File: src/rtl/dmem_requester.sv
// -----------------------------------------------------------------------------
// dmem_requester
//
// Processor-side initiator for data-memory transactions in the Y86-64 memory
// stage. It decodes the instruction's memory action, computes the address and
// write data, and issues one request over a valid/ready handshake. It then waits
// for the response from a variable-latency data memory and returns valM together
// with the instruction status.
//
// Parameters
//   ADDR_LIMIT  highest legal data address; anything above it is an ADR fault
//   TIMEOUT     WAIT cycles tolerated before the transaction is abandonded (1..255)
//
// Ports
//   clk, rst_n          clock (rising edge), asynchronous active-low reset
//   start               memory-stage operation valid, sampled only when idle
//   icode               instruction code
//   valE, valA, valP    ALU result, register operand A, next PC
//   instr_valid         decoded instruction is legal
//   imem_error          fetch address fault
//   busy                transaction in progress
//   done                one-cycle completion pulse, valM/stat valid
//   valM, stat          read data and status (1 AOK, 2 ADR, 3 INS, 4 HLT), held
//   mreq_valid/ready    request handshake
//   mreq_write          1 write, 0 read
//   mreq_addr/wdata     request address and write data
//   mresp_valid         response / write acknowledge
//   mresp_rdata         read data
// -----------------------------------------------------------------------------
module dmem_requester #(
  parameter logic [63:0] ADDR_LIMIT = 64'd8191,
  parameter int unsigned TIMEOUT    = 15
) (
  input  logic        clk,
  input  logic        rst_n,
  input  logic        start,
  input  logic [3:0]  icode,
  input  logic [63:0] valE,
  input  logic [63:0] valA,
  input  logic [63:0] valP,
  input  logic        instr_valid,
  input  logic        imem_error,
  output logic        busy,
  output logic        done,
  output logic [63:0] valM,
  output logic [2:0]  stat,
  output logic        mreq_valid,
  input  logic        mreq_ready,
  output logic        mreq_write,
  output logic [63:0] mreq_addr,
  output logic [63:0] mreq_wdata,
  input  logic        mresp_valid,
  input  logic [63:0] mresp_rdata
);

  typedef enum logic [1:0] {
    S_IDLE = 2'd0,
    S_REQ  = 2'd1,
    S_WAIT = 2'd2,
    S_DONE = 2'd3
  } state_t;

  localparam logic [2:0] STAT_AOK = 3'd1;
  localparam logic [2:0] STAT_ADR = 3'd2;
  localparam logic [2:0] STAT_INS = 3'd3;
  localparam logic [2:0] STAT_HLT = 3'd4;

  localparam logic [3:0] I_HALT   = 4'h0;
  localparam logic [3:0] I_RMMOVQ = 4'h4;
  localparam logic [3:0] I_MRMOVQ = 4'h5;
  localparam logic [3:0] I_CALL   = 4'h8;
  localparam logic [3:0] I_RET    = 4'h9;
  localparam logic [3:0] I_PUSHQ  = 4'hA;
  localparam logic [3:0] I_POPQ   = 4'hB;

  localparam logic [7:0] TIMEOUT_C = 8'(TIMEOUT);

  state_t      state_r;
  logic [7:0]  cnt_r;
  logic        busy_r;
  logic        done_r;
  logic [63:0] valm_r;
  logic [2:0]  stat_r;
  logic        mreq_valid_r;
  logic        mreq_write_r;
  logic [63:0] mreq_addr_r;
  logic [63:0] mreq_wdata_r;

  logic        acc_s;
  logic        wr_s;
  logic [63:0] addr_s;
  logic [63:0] wdata_s;
  logic [2:0]  stat_s;
  logic        issue_s;

  // Decode the memory action of the presented instruction.
  always_comb begin
    acc_s   = 1'b0;
    wr_s    = 1'b0;
    addr_s  = valE;
    wdata_s = 64'd0;
    case (icode)
      I_RMMOVQ: begin
        acc_s   = 1'b1;
        wr_s    = 1'b1;
        wdata_s = valA;
      end
      I_MRMOVQ: begin
        acc_s = 1'b1;
      end
      I_CALL: begin
        acc_s   = 1'b1;
        wr_s    = 1'b1;
        wdata_s = valP;
      end
      I_PUSHQ: begin
        acc_s   = 1'b1;
        wr_s    = 1'b1;
        wdata_s = valA;
      end
      I_RET, I_POPQ: begin
        acc_s  = 1'b1;
        addr_s = valA;
      end
      default: begin
        acc_s = 1'b0;
      end
    endcase
  end

  // Status before any memory traffic; halt outranks every fault.
  always_comb begin
    if (icode == I_HALT) begin
      stat_s = STAT_HLT;
    end else if (imem_error || (acc_s && (addr_s > ADDR_LIMIT))) begin
      stat_s = STAT_ADR;
    end else if (!instr_valid) begin
      stat_s = STAT_INS;
    end else begin
      stat_s = STAT_AOK;
    end
  end

  // Only a clean instruction that touches memory goes out on the bus.
  always_comb begin
    if (acc_s && (stat_s == STAT_AOK)) begin
      issue_s = 1'b1;
    end else begin
      issue_s = 1'b0;
    end
  end

  // Transaction FSM with all outputs registered.
  always_ff @(posedge clk or negedge rst_n) begin
    if (!rst_n) begin
      state_r      <= S_IDLE;
      cnt_r        <= 8'd0;
      busy_r       <= 1'b0;
      done_r       <= 1'b0;
      valm_r       <= 64'd0;
      stat_r       <= STAT_AOK;
      mreq_valid_r <= 1'b0;
      mreq_write_r <= 1'b0;
      mreq_addr_r  <= 64'd0;
      mreq_wdata_r <= 64'd0;
    end else begin
      case (state_r)
        S_IDLE: begin
          if (start) begin
            busy_r <= 1'b1;
            if (issue_s) begin
              state_r      <= S_REQ;
              mreq_valid_r <= 1'b1;
              mreq_write_r <= wr_s;
              mreq_addr_r  <= addr_s;
              mreq_wdata_r <= wdata_s;
            end else begin
              // Faulting or memory-free instructions finish without a request.
              state_r <= S_DONE;
              done_r  <= 1'b1;
              stat_r  <= stat_s;
            end
          end else begin
            state_r <= S_IDLE;
          end
        end
        S_REQ: begin
          if (mreq_ready) begin
            state_r      <= S_WAIT;
            mreq_valid_r <= 1'b0;
            cnt_r        <= 8'd0;
          end else begin
            state_r <= S_REQ;
          end
        end
        S_WAIT: begin
          // A response arriving on the timeout cycle still counts as success.
          if (mresp_valid) begin
            state_r <= S_DONE;
            done_r  <= 1'b1;
            stat_r  <= STAT_AOK;
            if (!mreq_write_r) begin
              valm_r <= mresp_rdata;
            end else begin
              valm_r <= valm_r;
            end
          end else if (cnt_r == TIMEOUT_C) begin
            state_r <= S_DONE;
            done_r  <= 1'b1;
            stat_r  <= STAT_ADR;
          end else if (cnt_r != 8'hFF) begin
            cnt_r <= cnt_r + 8'd1;
          end else begin
            cnt_r <= cnt_r;
          end
        end
        S_DONE: begin
          state_r <= S_IDLE;
          done_r  <= 1'b0;
          busy_r  <= 1'b0;
        end
        default: begin
          state_r      <= S_IDLE;
          done_r       <= 1'b0;
          busy_r       <= 1'b0;
          mreq_valid_r <= 1'b0;
        end
      endcase
    end
  end

  assign busy       = busy_r;
  assign done       = done_r;
  assign valM       = valm_r;
  assign stat       = stat_r;
  assign mreq_valid = mreq_valid_r;
  assign mreq_write = mreq_write_r;
  assign mreq_addr  = mreq_addr_r;
  assign mreq_wdata = mreq_wdata_r;

  dmem_requester_chk u_chk (
    .clk        (clk),
    .rst_n      (rst_n),
    .busy       (busy_r),
    .done       (done_r),
    .mreq_valid (mreq_valid_r),
    .mreq_ready (mreq_ready),
    .mreq_write (mreq_write_r),
    .mreq_addr  (mreq_addr_r),
    .mreq_wdata (mreq_wdata_r)
  );

endmodule

// -----------------------------------------------------------------------------
// dmem_requester_chk
//
// Protocol properties of the requester outputs.
//
// Ports: clk, rst_n, busy, done, and the request channel (mreq_valid, mreq_ready,
// mreq_write, mreq_addr, mreq_wdata), all inputs.
// -----------------------------------------------------------------------------
module dmem_requester_chk (
  input  logic        clk,
  input  logic        rst_n,
  input  logic        busy,
  input  logic        done,
  input  logic        mreq_valid,
  input  logic        mreq_ready,
  input  logic        mreq_write,
  input  logic [63:0] mreq_addr,
  input  logic [63:0] mreq_wdata
);

  a_done_pulse: assert property (@(posedge clk) disable iff (!rst_n)
    done |=> !done);

  a_done_busy: assert property (@(posedge clk) disable iff (!rst_n)
    done |-> busy);

  a_req_busy: assert property (@(posedge clk) disable iff (!rst_n)
    mreq_valid |-> busy);

  // A stalled request must keep its payload until it is accepted.
  a_req_stable: assert property (@(posedge clk) disable iff (!rst_n)
    (mreq_valid && !mreq_ready) |=> (mreq_valid && $stable(mreq_addr) &&
                                     $stable(mreq_wdata) && $stable(mreq_write)));

endmodule

File: config.mk
export PLATFORM = asap7
export DESIGN_NAME = dmem_requester
export DESIGN_NICKNAME = d
export VERILOG_FILES = /design/src/rtl/dmem_requester.sv
export SDC_FILE = /design/constraint.sdc
export NUM_CORES = 1
export LEC_CHECK = 0
export CORE_AREA = 1 1 12.7 24.4
export CORNER = WC
export DETAILED_ROUTE_END_ITERATION = 8
export DIE_AREA = 0 0 13.7 25.4
export DONT_BUFFER_PORTS = 1
export HOLD_SLACK_MARGIN = 8.0
export PLACE_DENSITY_LB_ADDON = 0.15
export RECOVER_POWER = 25
export SLEW_MARGIN = 40
export SYNTH_ARGS = -nofsm -noshare
export SYNTH_HDL_FRONTEND = slang
export SYNTH_SLANG_ARGS = --single-unit
File: constraint.sdc
# times in ps, capacitances in fF
create_clock -name clk -period 940 [get_ports clk]
set_input_delay 188 -clock clk [delete_from_list [all_inputs] [get_ports clk]]
set_output_delay 188 -clock clk [all_outputs]
set_load 2 [all_outputs]
After elaboration in Yosys (flattened, before gate mapping)
Cells that the tools add are included.
- $add $sub $neg: 1
- multipliers: 0
- divide/modulo/power cells: 0
- $lt $le $gt $ge: 1
- equality and inequality tests: 20
- shift operators: 0
- multiplexer cells: 35
- bitwise logic cells: 1
- reductions and logical operators: 21
- operator list (kind ; count):
    64-bit case mux with 2 select lines ; 1
    64-bit by 13-bit > comparator with 1-bit output, second input constant ; 1
    64-bit two-way mux ; 1
    8-bit two-way mux ; 4
    4-bit equality test, second input constant ; 4
    8-bit case mux with 2 select lines ; 1
    3-bit two-way mux ; 5
    2-bit two-way mux ; 7
    2-bit != test, second input constant ; 7
    4-bit AND reduction ; 3
    1-bit two-way mux ; 11
    8-bit by 1-bit adder with 8-bit output, second input constant ; 1
    4-bit by 3-bit equality test with 1-bit output, second input constant ; 2
    8-bit by 4-bit equality test with 1-bit output, second input constant ; 1
    8-bit != test, second input constant ; 1
    2-bit case mux with 4 select lines ; 1
    2-bit nonzero test ; 4
    3-bit case mux with 2 select lines ; 1
    3-bit AND reduction ; 2
    6-bit OR reduction ; 1
    5-bit AND reduction ; 1
    2-bit equality test, second input constant ; 2
    4-bit zero test ; 1
    1-bit case mux with 2 select lines ; 2
    12 further kinds ; 14
- register bits after elaboration: 209
- latch bits: 0
- bits in writable memories: 0
- memory bits (read-only): 0
- input port bits: 267
- output and inout bits: 199
- logic and storage cells: 89
- memories kept: 0

Longest topological paths before layout
Gate-level depths: netlist (run 1).
- depth after elaboration: 14
- gate-level depth with buffers: 12
- depth with buffers taken out: 7

Least setup slack after synthesis (run 1)
OpenSTA, ideal clock, no wires.
- path type: input -> register
- from: in icode[3]
- to: reg mreq_valid_r (netlist: mreq_valid)
- setup time: 38.0 ps
- arrival time: 648.1 ps
- required time: 902.0 ps
- setup slack: 253.9 ps
- cell stages on the path: 12
- buffers on the path: 6
- cells stage by stage: BUFx6f -> INVx2 -> BUFx6f -> OR4x1 -> AO222x2 -> OR4x1 -> BUFx3 -> OR3x1 -> BUFx6f -> BUFx6f -> BUFx4f -> AOI21x1
- longest elaborated chain between the ends: 13
- elaborated cells between the ends (all ways): 21
- those cells by class: order compare (1); eq/ne (8); mux (5); reduce/logical (7)
- ends and longest elaborated chain (what ; RTL line ; text):
    from (decl) ; 37 ; input logic [3:0] icode,
    4-bit equality test ; 102 ; case (icode)
    2-bit OR reduction ; -- ;
    64-bit two-way mux ; 102 ;
    64-bit by 13-bit > comparator with 1-bit output ; 135 ; end else if (imem_error || (acc_s && (addr_s > ADDR_LIMIT))) begin
    1-bit logical AND ; 135 ;
    1-bit logical OR ; 135 ;
    2-bit two-way mux ; 135 ;
    3-bit two-way mux ; 133 ; if (icode == I_HALT) begin
    3-bit by 1-bit equality test with 1-bit output ; 146 ; if (acc_s && (stat_s == STAT_AOK)) begin
    1-bit logical AND (*) ; 146 ;
    1-bit two-way mux (*) ; 146 ;
    2-bit != test (no source line) (*) ; -- ;
    4-bit AND reduction (no source line) (*) ; -- ;
    to (signal assigned) ; 162 ; mreq_valid_r <= 1'b0;
    to (signal assigned) ; 173 ; mreq_valid_r <= 1'b1;
    to (signal assigned) ; 190 ; mreq_valid_r <= 1'b0;
    to (decl) ; 84 ; logic mreq_valid_r;
Mark *: on every way between the ends. The rest lies on a longest branch, timed or not.
A chain may end at the register's enable or synchronous reset.

==> flow_summary.json, run 1 <==
{
  "instances_no_fill": 1326,
  "drt-vias-per-instance": 7.36,
  "ant_nets": 0,
  "place_inst": 1301,
  "utilization_pct": 59.0,
  "cts-resized-gates": 0,
  "setup_viol": 0,
  "post-cts-setup-buffer-count": 0,
  "maxSlewViolCount": 212,
  "nNetsFinal": 1416,
  "ios": 466,
  "drive_gt1_share_pct": 19.6,
  "ys_warn_count": 1,
  "yosysSeqAreaShare_pct": 55.3,
  "comb_power_share_pct": 30.2,
  "power.density_nw_per_um2": 3300,
  "grt_pass1_vias": 8709,
  "finalSetupTns_ps": 0,
  "crit_required_ps": 1076,
  "dp_hpwl_mm": 2.80,
  "power.leakage_nw": 1510,
  "die_h_um": 25.4,
  "die_x_um": 13.7,
  "period_share_pct": 76.9,
  "drt-wirelength-per-cell_um": 2.71,
  "peakVddDrop_v": 0.00121,
  "syn-cell-area_um2": 143,
  "grt_setup_unrepaired": "false",
  "worst_path_dominant_cell_family": "buffers and inverters",
  "clk_latency_ps": 114,
  "final.setup_skew_ps": 9.66,
  "cts_tree": "built",
  "intPower_mw": 0.335,
  "synthCells": 963,
  "outcome": "complete, but fails checks",
  "path_cells": "BUFx2, BUFx3",
  "cp_slowest_cell": "BUFx2",
  "grt_pass1_wl_mm": 5.24,
  "clk_pin_slew_worst_paths_ps": 28,
  "grt_max_degree": 210,
  "end_kind": "asynchronous set/reset pin",
  "relSlewSlack_pct": -137,
  "critPathBufInv": 2,
  "design.die.area_um2": 348,
  "drc": 0,
  "design_area_um2": 160,
  "syn_to_final_growth_pct": 11.5,
  "hold_path.class": "input pin to flip-flop",
  "start_util_pct": 52.9,
  "drt_first_iter_violations": 496,
  "pwr-share-seq_pct": 42.9,
  "ys_types": 31,
  "core-area_um2": 271,
  "mostFrequentLayoutCells": "209 x INVx1, 209 x DFFASRHQNx1, 209 x TIEHIx1, 91 x OA21x2, 86 x AO21x1",
  "drt-total-wl_mm": 3.59,
  "fmax_mhz": 1380,
  "violations": "max-capacitance violations, max-slew violations",
  "synth.avg_cell_area_um2": 0.149,
  "swShare_pct": 36.1,
  "gp_congestion": 0.618,
  "tightest_slew_ps": 760,
  "cp_slowest_stage_delay_ps": 315,
  "numCtsBuffers": 12,
  "grt_overflow": 0,
  "min_period_ps": 722,
  "grt.total_usage_pct": 12.0,
  "switching_power_mw": 0.190,
  "cp-start-kind": "input pin",
  "ys_ff_latch": 209,
  "cts-root-buf": "BUFx8",
  "nFillCells": 1388,
  "cp_max_fo": 116,
  "num_vias": 9764,
  "clockBufferDepth": 3,
  "pwr-share-clk_pct": 26.8,
  "setup.worst_path.class": "input pin to asynchronous set/reset pin",
  "cts.sinks": 209,
  "drtPass1Iterations": 4,
  "io_buffers": 0,
  "hold_viol": 0,
  "htreeDepth": 1,
  "num_antenna_cells": 0,
  "cap_violations": 1,
  "place_area_um2": 154,
  "arrival_ps": 859,
  "num_rows": 86,
  "postCtsHoldBufs": 0
}
-- sequential cells by signal, summed over array words and instances, names as in the netlist --
register,cells
cnt_r,8
mreq_addr,64
stat,3
mreq_write,1
mreq_wdata,64
valM,64
mreq_valid,1
busy,1
state_r,2
done,1
-- per-layer routing --
layer / vias to the layer above / global-route usage (%) / routed length, um
M7: - / 0.161 / 5
M6: 2 / 0.0542 / 4
M5: 18 / 4.41 / 213
M4: 208 / 9.66 / 713
M3: 1037 / 23.0 / 1620
M2: 5195 / 22.3 / 1040
M1: 3304 / - / -
-- through the flow --
step	total power, mW	setup slack (ps)	hold slack, ps
after floorplan	0.366	254	80.9
after global placement	0.379	156	85.8
after detailed placement	0.381	147	86.7
after CTS	0.522	263	42.8
after global routing	0.545	165	71.9
final	0.527	218	77.9
-- cell families after synthesis --
logic type      Yosys count  share of synthesized area [%]
compound gates          264                           20.7
other cells               1                         0.0305
buf+inv                 269                           9.92
flops                   209                           55.3
simple gates            220                           14.0
-- worst paths after layout --
kind / startpoint / end / slack (ps) / depth (start not counted)
max: rst_n / mreq_wdata[15]$_DFFE_PN0P_ / 218 / 2
min: mresp_rdata[35] / valM[35]$_DFFE_PN0P_ / 78 / 1
max reg2reg: state_r[1]$_DFFE_PN0P_ / valM[15]$_DFFE_PN0P_ / 338 / 7
min reg2reg: stat[1]$_DFFE_PN0P_ / stat[1]$_DFFE_PN0P_ / 84 / 1
max in group clk: valA[21] / mreq_wdata[41]$_DFFE_PN0P_ / 246 / 10
min in group asynchronous: rst_n / valM[45]$_DFFE_PN0P_ / 264 / 1
-- synthesized netlist by cell type --
library cell	count	share of area [%]
AO32x1	1	0.081
AOI221x1	1	0.14
OAI21x1	8	0.65
AND2x2	68	4.2
OA31x2	1	0.15
OAI22x1	1	0.10
BUFx3	7	0.43
DFFASRHQNx1	209	55
AO22x1	1	0.092
OR4x1	24	1.7
OA211x2	1	0.081
AOI21x1	3	0.24
OR3x1	8	0.49
NOR3x1	1	0.11
BUFx6f	8	0.81
OA21x2	91	6.5
AO21x1	86	5.2
AND3x1	6	0.37
AO221x1	64	6.5
BUFx2	42	2.1
AO31x2	5	0.81
TIEHIx1	1	0.031
OR2x2	16	0.98
BUFx4f	1	0.081
AO222x2	1	0.12
INVx1	209	6.4
AND4x1	3	0.21
INVx2	2	0.081
NAND2x1	9	0.55
OR5x1	14	1.1
NOR2x1	71	4.3
-- cell type report --
class,instances,area [um2],share of cell area [%]
clock buffer,16,4.05,2.54
clock inverter,3,0.583,0.365
inverter,211,9.26,5.79
multi-input combinational,484,49.8,31.2
sequential,209,79.2,49.6
tap,172,5.02,3.14
tie,209,9.14,5.72
timing repair buffer,22,2.68,1.68
-- power by group through the flow --
stage,clock network (mW),logic (mW),registers [mW]
final,0.141,0.159,0.226
after global routing,0.149,0.168,0.229
after CTS,0.143,0.152,0.226
after floorplan,0,0.140,0.226
after detailed placement,0,0.151,0.230
after global placement,0,0.150,0.229
Power figures use the tool's default switching activity.
==> inputs of run 2 (changes only) <==
==> constraint.sdc (replaced) <==
# times in ps, capacitances in fF
create_clock -name clk -period 630 [get_ports clk]
set_input_delay 126 -clock clk [delete_from_list [all_inputs] [get_ports clk]]
set_output_delay 126 -clock clk [all_outputs]
set_load 2 [all_outputs]
==> run 2 against run 1 <==
  * The run ends with max-slew violations unresolved
  * Total power rose by 51%
  * Largest power group unchanged
  * Non-clock buffer count up 17
  * Final cell count rose by 1.3%
  * First-iteration DRC count down 25%
==> flow_summary.json, run 2 (same netlist as run 1, synthesis figures left out) <==
{
  "nFillCells": 1430,
  "cap_violations": 0,
  "multi_input_area_um2": 49.8,
  "cp_slowest_cell": "BUFx2",
  "dp_hpwl_mm": 2.85,
  "hold_path.class": "input pin to flip-flop",
  "drt-vias-per-instance": 7.32,
  "arrival_ps": 683,
  "drt_first_iter_violations": 374,
  "power.density_nw_per_um2": 4940,
  "grt.total_usage_pct": 12.0,
  "seqCellArea_um2": 79.2,
  "setup_viol": 0,
  "drt-wirelength-per-cell_um": 2.67,
  "numCtsBuffers": 12,
  "design_area_um2": 162,
  "postCtsHoldBufs": 1,
  "die_h_um": 25.4,
  "cp-endpoint": "mreq_addr[24]$_DFFE_PN0P_",
  "tightest_slew_ps": 505,
  "regToRegSetupSlack_ps": 133,
  "ios": 466,
  "final.setup_skew_ps": 8.15,
  "pwr-share-clk_pct": 27.5,
  "clk_latency_ps": 111,
  "cts_tree": "built",
  "core-area_um2": 271,
  "htreeDepth": 1,
  "cp_slowest_stage_delay_ps": 209,
  "syn_to_final_growth_pct": 12.8,
  "power.leakage_nw": 1560,
  "wl_m3_mm": 1.66,
  "comb_power_share_pct": 30.2,
  "wl_m2_mm": 1.04,
  "switching_power_mw": 0.284,
  "post-cts-setup-buffer-count": 0,
  "period_share_pct": 87.2,
  "design.die.area_um2": 348,
  "crit_required_ps": 764,
  "grt_setup_unrepaired": "false",
  "maxSlewViolCount": 74,
  "place_area_um2": 156,
  "r2r-end": "cnt_r[4]$_DFFE_PN0P_",
  "drt-total-wl_mm": 3.58,
  "cts-root-buf": "BUFx8",
  "die_x_um": 13.7,
  "violations": "max-slew violations",
  "peakVddDrop_v": 0.00191,
  "hp-start": "mresp_rdata[60]",
  "reg2reg_from": "cnt_r[0]$_DFFE_PN0P_",
  "setup.worst_path.class": "input pin to asynchronous set/reset pin",
  "grt_pass1_wl_mm": 5.22,
  "nNetsFinal": 1433,
  "num_antenna_cells": 0,
  "relSlewSlack_pct": -57.9,
  "hold_viol": 0,
  "reg2regPathDepth": 7,
  "cp-start-kind": "input pin",
  "fmax_mhz": 1820,
  "path_cells": "BUFx2, BUFx24, BUFx3",
  "drtPass1Iterations": 4,
  "grt_busiest_layer": "M3",
  "holdWs_ps": 18.1,
  "grt_overflow": 0,
  "startpoint": "rst_n",
  "num_rows": 86,
  "drc": 0,
  "ant_nets": 0,
  "mostFrequentLayoutCells": "209 x INVx1, 209 x DFFASRHQNx1, 209 x TIEHIx1, 91 x OA21x2, 86 x AO21x1",
  "wl_m4_um": 666,
  "io_buffers": 0,
  "intPower_mw": 0.512,
  "swShare_pct": 35.6,
  "gp_congestion": 0.616,
  "num_vias": 9826,
  "cts.sinks": 209,
  "clk_pin_slew_worst_paths_ps": 24,
  "m2_usage_pct": 22.0,
  "clockBufferDepth": 3,
  "pwr-share-seq_pct": 42.3,
  "cp_max_fo": 81,
  "grt_max_degree": 210,
  "grt_pass1_vias": 9002,
  "drive_gt1_share_pct": 20.8,
  "outcome": "complete, but fails checks",
  "use_m4_pct": 8.74,
  "end_kind": "asynchronous set/reset pin",
  "min_period_ps": 550,
  "start_util_pct": 52.9,
  "grt_use_m3_pct": 24.0
}
run 2: through the flow:
step	setup WS [ps]	total power, mW	setup TNS [ps]	std cells	utilization (%)
2_1_floorplan	5.88	0.545	0	1171	-
6_report	80.5	0.798	0	1343	59.7
4_1_cts	103	0.801	0	1341	59.5
3_5_place_dp	-13.9	0.576	-182	1321	57.7
3_3_place_gp	-9.12	0.572	-47.1	1317	57.5
5_1_grt	53.1	0.824	0	1343	59.7
run 2: metal layers:
metal	vias to the layer above	part of all wire, %
M2	5231	29
M1	3338	-
M6	4	0.028
M5	6	5.9
M7	-	0.11
M4	203	19
M3	1044	46
run 2: cell type report:
type	instances	area share, %
Tap cell	172	3.10
Clock inverter	2	0.189
Clock buffer	17	2.74
Multi-Input combinational cell	484	30.8
Inverter	211	5.73
Timing Repair Buffer	39	2.77
Tie cell	209	5.65
Sequential cell	209	49.0
run 2: worst min path at each step:
stage                     slack (ps)              endpoint  cells after the start
after floorplan                   81   stat[1]$_DFFE_PN0P_                      1
after global placement            85   stat[1]$_DFFE_PN0P_                      1
after detailed placement          87   stat[1]$_DFFE_PN0P_                      1
after CTS                         15  valM[40]$_DFFE_PN0P_                      1
after global routing              12  valM[30]$_DFFE_PN0P_                      1
final                             18  valM[60]$_DFFE_PN0P_                      1
run 2: critical path: cells and delay by family:
family,cells,cell delay [ps]
buf+inv,3,488
run 2: power by group through the flow:
stage          clock network, mW  registers [mW]  logic [mW]
3_3_place_gp                   0           0.341       0.230
2_1_floorplan                  0           0.336       0.209
6_report                   0.219           0.338       0.241
3_5_place_dp                   0           0.343       0.233
4_1_cts                    0.222           0.338       0.241
5_1_grt                    0.229           0.341       0.253
